## config.mk

```make
export PLATFORM = asap7
export DESIGN_NAME = pll_lock_controller
export DESIGN_NICKNAME = d
export VERILOG_FILES = /design/src/rtl/pll_ctrl_pkg.sv /design/src/rtl/pll_lock_controller_sat_step.sv /design/src/rtl/pll_lock_controller.sv
export SDC_FILE = /design/constraint.sdc
export NUM_CORES = 1
export LEC_CHECK = 0
export BUFFER_PORTS_ARGS = -buffer_cell BUFx2_ASAP7_75t_R
export CAP_MARGIN = 20
export CELL_PAD_IN_SITES_DETAIL_PLACEMENT = 1
export CELL_PAD_IN_SITES_GLOBAL_PLACEMENT = 1
export CORE_MARGIN = 0.75
export CORE_UTILIZATION = 51
export CORNER = WC
export DETAILED_ROUTE_END_ITERATION = 10
export GPL_TIMING_DRIVEN = 0
export PLACE_DENSITY = 0.9
export SLEW_MARGIN = 0
export SYNTH_ARGS = -nofsm -noshare
export SYNTH_HDL_FRONTEND = slang
export SYNTH_SLANG_ARGS = --single-unit
```

## constraint.sdc

```tcl
# times in ps, capacitances in fF
create_clock -name Clk -period 1240 [get_ports Clk]
set_clock_uncertainty 15 [all_clocks]
set_input_delay 248 -clock Clk [delete_from_list [all_inputs] [get_ports Clk]]
set_output_delay 248 -clock Clk [all_outputs]
set_load 1 [all_outputs]
```

## src/rtl/pll_ctrl_pkg.sv

```systemverilog
// Shared types and verdict codes for the PLL lock controller.
// Latency: n/a (declarations only).
// Backpressure: n/a.
package pll_ctrl_pkg;

    // Loop sequencer states
    typedef enum logic [2:0] {
        IDLE    = 3'd0,
        CMP_RST = 3'd1,
        ACQUIRE = 3'd2,
        TRACK   = 3'd3,
        LOCKED  = 3'd4
    } state_t;

    // Comparator verdict encodings
    localparam logic [1:0] ADJ_UP   = 2'b11;
    localparam logic [1:0] ADJ_DOWN = 2'b00;
    localparam logic [1:0] ADJ_HOLD = 2'b01;
    localparam logic [1:0] ADJ_BAD  = 2'b10;

    // Direction of the most recent coarse step
    typedef enum logic [1:0] {
        NONE = 2'd0,
        UP   = 2'd1,
        DOWN = 2'd2
    } dir_t;

endpackage

```

## src/rtl/pll_lock_controller_sat_step.sv

```systemverilog
// Saturating add/subtract of a step to an unsigned frequency word.
// Latency: combinational, zero cycles.
// Backpressure: none; pure function of its inputs.
//   Word   in  WORD_W  current word
//   Step   in  WORD_W  step magnitude
//   Down   in  1       1 = subtract, 0 = add
//   Result out WORD_W  word clamped to [0, 2^WORD_W-1]
module sat_step #(
    parameter int WORD_W = 8
) (
    input  logic [WORD_W-1:0] Word,
    input  logic [WORD_W-1:0] Step,
    input  logic              Down,
    output logic [WORD_W-1:0] Result
);

    logic [WORD_W:0] sum;

    always_comb begin
        sum    = {1'b0, Word} + {1'b0, Step};
        Result = Word;
        if (Down) begin
            Result = (Word < Step) ? '0 : (Word - Step);
        end else begin
            // Carry out of the top bit means the add overflowed
            Result = sum[WORD_W] ? '1 : sum[WORD_W-1:0];
        end
    end

endmodule

```

## src/rtl/pll_lock_controller.sv

```systemverilog
// Steers the DCO word from comparator verdicts: coarse acquire, fine track, lock.
// Latency: a verdict strobed at cycle N updates FreqWord/Locked/LockLost at N+1.
// Backpressure: none; every AdjValid strobe is consumed, except in IDLE/CMP_RST or with Enable low.
//   Clk, Reset (sync, active-high), Enable, AdjustFreq[1:0], AdjValid in;
//   FreqWord[WORD_W-1:0], CmpReset, Locked, LockLost, CodeErr out (all registered).
module pll_lock_controller
    import pll_ctrl_pkg::*;
#(
    parameter int WORD_W         = 8,
    parameter int INIT_WORD      = 128,
    parameter int COARSE_STEP    = 8,
    parameter int LOCK_COUNT     = 4,
    parameter int UNLOCK_COUNT   = 2,
    parameter int CMP_RST_CYCLES = 2
) (
    input  logic              Clk,
    input  logic              Reset,
    input  logic              Enable,
    input  logic [1:0]        AdjustFreq,
    input  logic              AdjValid,
    output logic [WORD_W-1:0] FreqWord,
    output logic              CmpReset,
    output logic              Locked,
    output logic              LockLost,
    output logic              CodeErr
);

    localparam logic [WORD_W-1:0] INIT_W   = WORD_W'(INIT_WORD);
    localparam logic [WORD_W-1:0] COARSE_W = WORD_W'(COARSE_STEP);
    localparam logic [WORD_W-1:0] FINE_W   = WORD_W'(1);
    localparam logic [3:0]        LOCK_N   = 4'(LOCK_COUNT);
    localparam logic [3:0]        UNLOCK_N = 4'(UNLOCK_COUNT);
    localparam logic [2:0]        RST_N    = 3'(CMP_RST_CYCLES);

    state_t      state;
    dir_t        lastDir;
    logic [3:0]  holdCnt;
    logic [3:0]  missCnt;
    logic [2:0]  rstCnt;

    logic              isUp;
    logic              isDown;
    logic              isHold;
    logic              isBad;
    logic              reversal;
    logic [WORD_W-1:0] stepSize;
    logic [WORD_W-1:0] steppedWord;

    assign isUp     = (AdjustFreq == ADJ_UP);
    assign isDown   = (AdjustFreq == ADJ_DOWN);
    assign isHold   = (AdjustFreq == ADJ_HOLD);
    assign isBad    = (AdjustFreq == ADJ_BAD);
    // A coarse step against the previous one means we bracketed the target
    assign reversal = (isUp && lastDir == DOWN) || (isDown && lastDir == UP);
    assign stepSize = (state == ACQUIRE) ? COARSE_W : FINE_W;

    sat_step #(
        .WORD_W (WORD_W)
    ) u_sat_step (
        .Word   (FreqWord),
        .Step   (stepSize),
        .Down   (isDown),
        .Result (steppedWord)
    );

    always_ff @(posedge Clk) begin
        if (Reset) begin
            state    <= IDLE;
            lastDir  <= NONE;
            holdCnt  <= '0;
            missCnt  <= '0;
            rstCnt   <= '0;
            FreqWord <= INIT_W;
            CmpReset <= 1'b0;
            Locked   <= 1'b0;
            LockLost <= 1'b0;
            CodeErr  <= 1'b0;
        end else begin
            LockLost <= 1'b0;
            if (!Enable) begin
                // Word is held so the DCO stays put while the loop is open
                state    <= IDLE;
                lastDir  <= NONE;
                holdCnt  <= '0;
                missCnt  <= '0;
                rstCnt   <= '0;
                CmpReset <= 1'b0;
                Locked   <= 1'b0;
            end else begin
                case (state)
                    IDLE: begin
                        state    <= CMP_RST;
                        FreqWord <= INIT_W;
                        CmpReset <= 1'b1;
                        rstCnt   <= 3'd1;
                    end
                    CMP_RST: begin
                        // rstCnt counts cycles CmpReset has already been high
                        if (rstCnt == RST_N) begin
                            state    <= ACQUIRE;
                            CmpReset <= 1'b0;
                            rstCnt   <= '0;
                            lastDir  <= NONE;
                        end else begin
                            rstCnt <= rstCnt + 3'd1;
                        end
                    end
                    ACQUIRE: begin
                        if (AdjValid) begin
                            if (isBad) begin
                                CodeErr <= 1'b1;
                            end else if (isHold) begin
                                state   <= TRACK;
                                holdCnt <= '0;
                            end else begin
                                FreqWord <= steppedWord;
                                lastDir  <= isUp ? UP : DOWN;
                                if (reversal) begin
                                    state   <= TRACK;
                                    holdCnt <= '0;
                                end
                            end
                        end
                    end
                    TRACK: begin
                        if (AdjValid) begin
                            if (isBad) begin
                                CodeErr <= 1'b1;
                            end else if (isHold) begin
                                if (holdCnt + 4'd1 == LOCK_N) begin
                                    state   <= LOCKED;
                                    Locked  <= 1'b1;
                                    holdCnt <= '0;
                                    missCnt <= '0;
                                end else begin
                                    holdCnt <= holdCnt + 4'd1;
                                end
                            end else begin
                                FreqWord <= steppedWord;
                                holdCnt  <= '0;
                            end
                        end
                    end
                    LOCKED: begin
                        if (AdjValid) begin
                            if (isBad) begin
                                CodeErr <= 1'b1;
                            end else if (isHold) begin
                                missCnt <= '0;
                            end else begin
                                FreqWord <= steppedWord;
                                if (missCnt + 4'd1 == UNLOCK_N) begin
                                    state    <= TRACK;
                                    Locked   <= 1'b0;
                                    LockLost <= 1'b1;
                                    holdCnt  <= '0;
                                    missCnt  <= '0;
                                end else begin
                                    missCnt <= missCnt + 4'd1;
                                end
                            end
                        end
                    end
                    default: begin
                        state <= IDLE;
                    end
                endcase
            end
        end
    end

endmodule

```

=== Word-level counts from Yosys, hierarchy flattened ===
Index checks and enable logic that the tools add are counted.

* Add/subtract/negate cells: 5
* $mul: 0
* Div/mod/pow operators: 0
* Magnitude comparators: 1
* Equal/unequal tests: 28
* Shift-type cells: 0
* Muxes and demuxes: 64
* Bitwise logic cells: 3
* Reduce and logical (&&, ||, !) cells: 21

{| class="wikitable"
|+ Operators with widths
! operator !! number
|-
| $mux 4 || 21
|-
| $mux 8 || 6
|-
| $mux 3 || 14
|-
| $ne 2x2->1 const B || 14
|-
| $pmux 8 s2 || 1
|-
| $pmux 3 s5 || 1
|-
| $pmux 4 s3 || 1
|-
| $reduce_and 12->1 || 1
|-
| $mux 1 || 10
|-
| $mux 2 || 5
|-
| $reduce_and 10->1 || 1
|-
| $reduce_and 5->1 || 2
|-
| $add 8x4->9 || 1
|-
| $eq 3x2->1 const B || 3
|-
| $reduce_and 9->1 || 1
|-
| $add 4x1->4 const B || 2
|-
| $lt 8x4->1 || 1
|-
| $pmux 4 s2 || 1
|-
| $reduce_bool 2->1 || 4
|-
| $sub 8x4->8 || 1
|-
| $reduce_and 7->1 || 1
|-
| $eq 2x2->1 const B || 3
|-
| $pmux 3 s2 || 1
|-
| $reduce_or 6->1 || 1
|-
| 20 further kinds || 25
|}

* Bits in registers: 28
* Bits in latches: 0
* Memory bits (writable): 0
* Bits in read-only memories: 0
* Output and inout bits: 12
* Logic and storage cells: 132
* Memories: 0

=== Depth between registers and ports, before layout ===
* Depth after elaboration: 9
* Depth in mapped cells: 15
* Depth with buffers taken out: 12

=== Hierarchy ===
A second synthesis with hierarchy kept.

* Cell total of the unflattened synthesis: 338
* Area total of the unflattened synthesis: 38.477 um^2

{| class="wikitable"
|+ Modules (own cells, without submodules)
! module !! instances !! cells each !! area an instance (um^2) !! sequential area each (um^2)
|-
| pll_lock_controller || 1 || 221 || 25.413 || 8.165
|-
| sat_step || 1 || 117 || 13.064 || 0.000
|}

=== Worst setup path after synthesis ===
No wires, ideal clock.

* Path type: input to register
* From: in AdjustFreq[1]
* To: reg state[2]
* Setup time: 8.2 ps
* Arrival: 581.1 ps
* Data required time: 1216.8 ps
* Path slack: 635.6 ps
* Stages on the path: 8
* Path buffers: 2
* Cell sequence: BUFx4f -> XNOR2x1 -> AND5x2 -> OA22x2 -> AND5x2 -> NAND2x1 -> OA211x2 -> BUFx3

* Word-level cells in the longest chain between the ends: 5

{| class="wikitable"
|+ Ends and longest elaborated chain
! element !! line !! RTL
|-
| start, declared || pll_lock_controller.sv:19 || <nowiki>input logic [1:0] AdjustFreq,</nowiki>
|-
| $eq 2x1->1 (tied with other cells) || pll_lock_controller.sv:51 || <nowiki>assign isHold = (AdjustFreq == ADJ_HOLD);</nowiki>
|-
| $mux 3 or $logic_and 1x1->1 (tied branches) || pll_lock_controller.sv:112, pll_lock_controller.sv:54 ||
|-
| $mux 3 or $logic_or 1x1->1 (tied branches) || pll_lock_controller.sv:110, pll_lock_controller.sv:54 ||
|-
| $mux 3 or $ne 3x3->1 (tied branches) || -- ||
|-
| $pmux 3 s5 or $reduce_and 12->1 (tied branches) || -- ||
|-
| end signal, assigned || pll_lock_controller.sv:92 || <nowiki>state <= CMP_RST;</nowiki>
|-
| end signal, assigned || pll_lock_controller.sv:113 || <nowiki>state <= TRACK;</nowiki>
|-
| end signal, assigned || pll_lock_controller.sv:119 || <nowiki>state <= TRACK;</nowiki>
|-
| end, declared || pll_lock_controller.sv:35 || <nowiki>state_t state;</nowiki>
|}

Several ways; a longest one is shown, not always the timed one. The select of a mux whose other input is x is not followed.
A chain may end at the register's enable or synchronous reset.

=== Final worst setup path ===
* From: reg state[2]
* To: reg FreqWord[2]

* Word-level cells in the longest chain between the ends: 9

{| class="wikitable"
|+ Ends and longest elaborated chain
! element !! line !! RTL
|-
| start signal, assigned || pll_lock_controller.sv:68 || <nowiki>state <= IDLE;</nowiki>
|-
| start signal, assigned || pll_lock_controller.sv:82 || <nowiki>state <= IDLE;</nowiki>
|-
| start signal, assigned || pll_lock_controller.sv:92 ||
|-
| $eq 3x2->1 || pll_lock_controller.sv:55, pll_lock_controller.sv:90 ||
|-
| $mux 4 || pll_lock_controller.sv:55 || <nowiki>assign stepSize = (state == ACQUIRE) ? COARSE_W : FINE_W;</nowiki>
|-
| $add 8x4->9 (tied with other cells) || pll_lock_controller_sat_step.sv:20 || <nowiki>sum = {1'b0, Word} + {1'b0, Step};</nowiki>
|-
| $mux 8, on equally long branches || pll_lock_controller_sat_step.sv:26, pll_lock_controller_sat_step.sv:23 ||
|-
| $mux 8 || pll_lock_controller_sat_step.sv:22 || <nowiki>if (Down) begin</nowiki>
|-
| $mux 8 || pll_lock_controller.sv:112, pll_lock_controller.sv:129, pll_lock_controller.sv:148 ||
|-
| $mux 8 || pll_lock_controller.sv:110 || <nowiki>if (isBad) begin</nowiki>
|-
| $mux 8 || pll_lock_controller.sv:126 || <nowiki>if (AdjValid) begin</nowiki>
|-
| $pmux 8 s2 || pll_lock_controller.sv:90 || <nowiki>case (state)</nowiki>
|-
| end signal, assigned || pll_lock_controller.sv:116 || <nowiki>FreqWord <= steppedWord;</nowiki>
|-
| end signal, assigned || pll_lock_controller.sv:139 || <nowiki>FreqWord <= steppedWord;</nowiki>
|-
| end signal, assigned || pll_lock_controller.sv:151 || <nowiki>FreqWord <= steppedWord;</nowiki>
|-
| end, declared || pll_lock_controller.sv:21 || <nowiki>output logic [WORD_W-1:0] FreqWord,</nowiki>
|}

Several ways; a longest one is shown, not always the timed one. The select of a mux whose other input is x is not followed.

==> flow_summary.toml <==
[critical_path]
crit_end = "FreqWord[2]$_SDFFE_PP0P_"
r2r-end = "FreqWord[2]$_SDFFE_PP0P_"
critPathLaunch = "state[2]$_SDFFE_PP0P_"
rrSetupSlack_ps = 595
timing.rr.start = "state[2]$_SDFFE_PP0P_"
critPathMaxFanout = 10
cp_data_required_time_ps = 1320
critical_path_arrival_ps = 726
critPathCaptureType = "flip-flop"
critPathKind = "flip-flop to flip-flop"
r2r_cells = 15
cp-start-kind = "flip-flop"

[cells_and_area]
layout.cells.non_filler = 329
fin_area_um2 = 33.4
fin_util_pct = 57.6
num_antenna_cells = 0
area_growth_pct = 9.82
filler_cell_count = 450
fin_nets = 282
drive_above_1_share_pct = 34.1

[clock_network]
htreeDepth = 1
cts_inserted_buffers = 3
cts_sinks = 28
root_buffer = "BUFx2"
clock_latency_ps = 81
cts_tree = "done"
clk_path_buf_depth = 2
clk_pin_slew_worst_paths_ps = 79
post-cts-setup-buffers = 0
cts_resized = 0
holdBufCountCts = 0

[placed_design]
gp_congestion = 0.561
place_hpwl_um = 466
placedCellCount = 325
dpl-instance-area_um2 = 33.1
port_buffers = 14

[yosys]
yosysWarningCount = 1
yosysSeqAreaShare_pct = 26.8
synth_ff_type = "DFFHQNx1"
ys_types = 44
synthesis.area_um2 = 30.4
ys_async_sr_fraction_pct = 0
ys_ff_latch = 28
postSynthCellCount = 255
syn_nets = 263
avgSynthCellArea_um2 = 0.119

[hold_path]
hold_class = "flip-flop to flip-flop"

[timing]
max_freq_mhz = 1550
max_slew_margin_pct = 67.3
finalHoldViolCount = 0
setup_tns_ps = 0
holdWs_ps = 84.7
rsz0062_at_grt = "no"
finalMaxSlewViolations = 0
fin_crit_sh_pct = 52.1
setup_viol = 0
tightestPinTransition_ps = 105
min_period_ps = 646

[floorplan]
ios = 18
core-area_um2 = 58.0
die_w_um = 9.22
dieHeight_um = 9.22
start_util_pct = 52.5
placementRows = 28
dieArea_um2 = 85.1

[pwr]
p_leak_nw = 462
ir_worst_vdd_uv = 335
power_density_nw_per_um2 = 1320

[routing]
first_pass_iters = 4
vias = 2256
drc = 0
m3_length_um = 316
drt-initial-drc-count = 67
wl_um = 611
postRouteAntennaNets = 0
route.m4.wl_um = 44
maxUsedRoutingLayer = "M5"
viasPerCell = 6.86
wl_m2_um = 239
wl_per_cell_um = 1.86

[run]
maxCapViolations = 0

[global_route]
grt-ovfl-total = 0
track_usage_pct = 9.05
grt_pass1_vias = 2130
grt_max_degree = 16
grt_pass1_wl_um = 992

[status]
status = "finished, final reports clean"
metrics by stage:
| stage | power (mW) | setup WS (ps) |
|---|---|---|
| floorplan | 0.0338 | 636 |
| global placement | 0.0354 | 602 |
| detailed placement | 0.0355 | 597 |
| CTS | 0.0446 | 596 |
| global route | 0.0459 | 570 |
| finish | 0.0442 | 595 |
cell usage after synthesis (3+ instances only):
library cell / count / area (um2)
AND2x2: 14 / 1.22
AND3x1: 19 / 1.66
AND4x1: 9 / 0.919
AND5x1: 3 / 0.350
AO21x1: 16 / 1.40
AO221x1: 7 / 1.02
AO32x1: 7 / 0.816
AOI21x1: 5 / 0.583
BUFx2: 11 / 0.802
DFFHQNx1: 28 / 8.16
INVx1: 37 / 1.62
NAND2x1: 11 / 0.962
NOR2x1: 12 / 1.05
OA211x2: 6 / 0.700
OA21x2: 17 / 1.74
OAI21x1: 5 / 0.583
OR3x1: 9 / 0.787
OR4x1: 3 / 0.306
XNOR2x2: 4 / 0.642
cell type report:
cell class	count	area [um2]	area share, %
Multi-Input combinational cell	170	18.7	55.9
Sequential cell	28	8.16	24.4
Buffer	18	1.79	5.37
Inverter	39	1.78	5.32
Tap cell	56	1.63	4.89
Timing Repair Buffer	14	1.02	3.05
Clock buffer	4	0.335	1.00
worst min-delay path by stage:
stage | startpoint | end | slack (ps) | depth (start not counted)
6_report | CodeErr$_SDFFE_PP0P_ | CodeErr$_SDFFE_PP0P_ | 85 | 2
5_1_grt | CodeErr$_SDFFE_PP0P_ | CodeErr$_SDFFE_PP0P_ | 92 | 2
4_1_cts | CodeErr$_SDFFE_PP0P_ | CodeErr$_SDFFE_PP0P_ | 86 | 2
3_5_place_dp | CodeErr$_SDFFE_PP0P_ | CodeErr$_SDFFE_PP0P_ | 87 | 2
3_3_place_gp | CodeErr$_SDFFE_PP0P_ | CodeErr$_SDFFE_PP0P_ | 86 | 2
2_1_floorplan | CodeErr$_SDFFE_PP0P_ | CodeErr$_SDFFE_PP0P_ | 89 | 2
kinds of logic after synthesis:
logic type	after synthesis	synth area share, %
AND/OR/NAND/NOR	87	27.6
adder cells (fa/ha/maj)	2	1.34
buffers and inverters	57	11.7
flip-flops	28	26.8
AO/OA/AOI/OAI	73	28.1
XOR/XNOR	8	4.31
cell usage in the layout (no fill, tap or decap), types with 2 or more instances in the layout:
cell type,n
INVx1,37
DFFHQNx1,28
BUFx2,28
AND3x1,19
OA21x2,17
AO21x1,16
AND2x2,14
NOR2x1,12
NAND2x1,11
OR3x1,9
AND4x1,9
AO32x1,7
AO221x1,7
OA211x2,6
OAI21x1,5
AOI21x1,5
XNOR2x2,4
BUFx4f,3
AND5x1,3
OR4x1,3
BUFx3,2
XNOR2x1,2
OR2x2,2
XOR2x2,2
AND5x2,2
FAx1,2
critical path, stage by stage (launching register included):
cell	delay, ps
DFFHQNx1	106
BUFx12f	37
INVx5	11
OR3x1	48
BUFx6f	36
AND3x1	38
NAND2x1	21
INVx1	20
FAx1	54
INVx1	31
AND4x1	50
NAND2x1	48
INVx1	20
AO221x1	46
AO32x1	45
BUFx2	29
metal layers:
layer  track usage (%)  vias to the layer above
M1                   -                      929
M2                20.4                     1217
M3                18.9                       98
M4                1.90                       12
M5                2.39                        0
M6                   0                        0
M7                   0                        -
report_power, final:
group | switching [mW] | internal, mW | total (mW)
clock network | 0.00645 | 0.00311 | 0.00957
logic | 0.00658 | 0.00568 | 0.0127
registers | 0.000362 | 0.0216 | 0.0220
total | 0.0134 | 0.0304 | 0.0442
flip-flops by register name, summed over array words and instances, names as in the netlist:
| signal | count |
|---|---|
| lastDir | 2 |
| holdCnt | 4 |
| CodeErr | 1 |
| missCnt | 4 |
| FreqWord | 8 |
| LockLost | 1 |
| state | 3 |
| rstCnt | 3 |
| Locked | 1 |
| CmpReset | 1 |
Power figures use the tool's default switching activity.
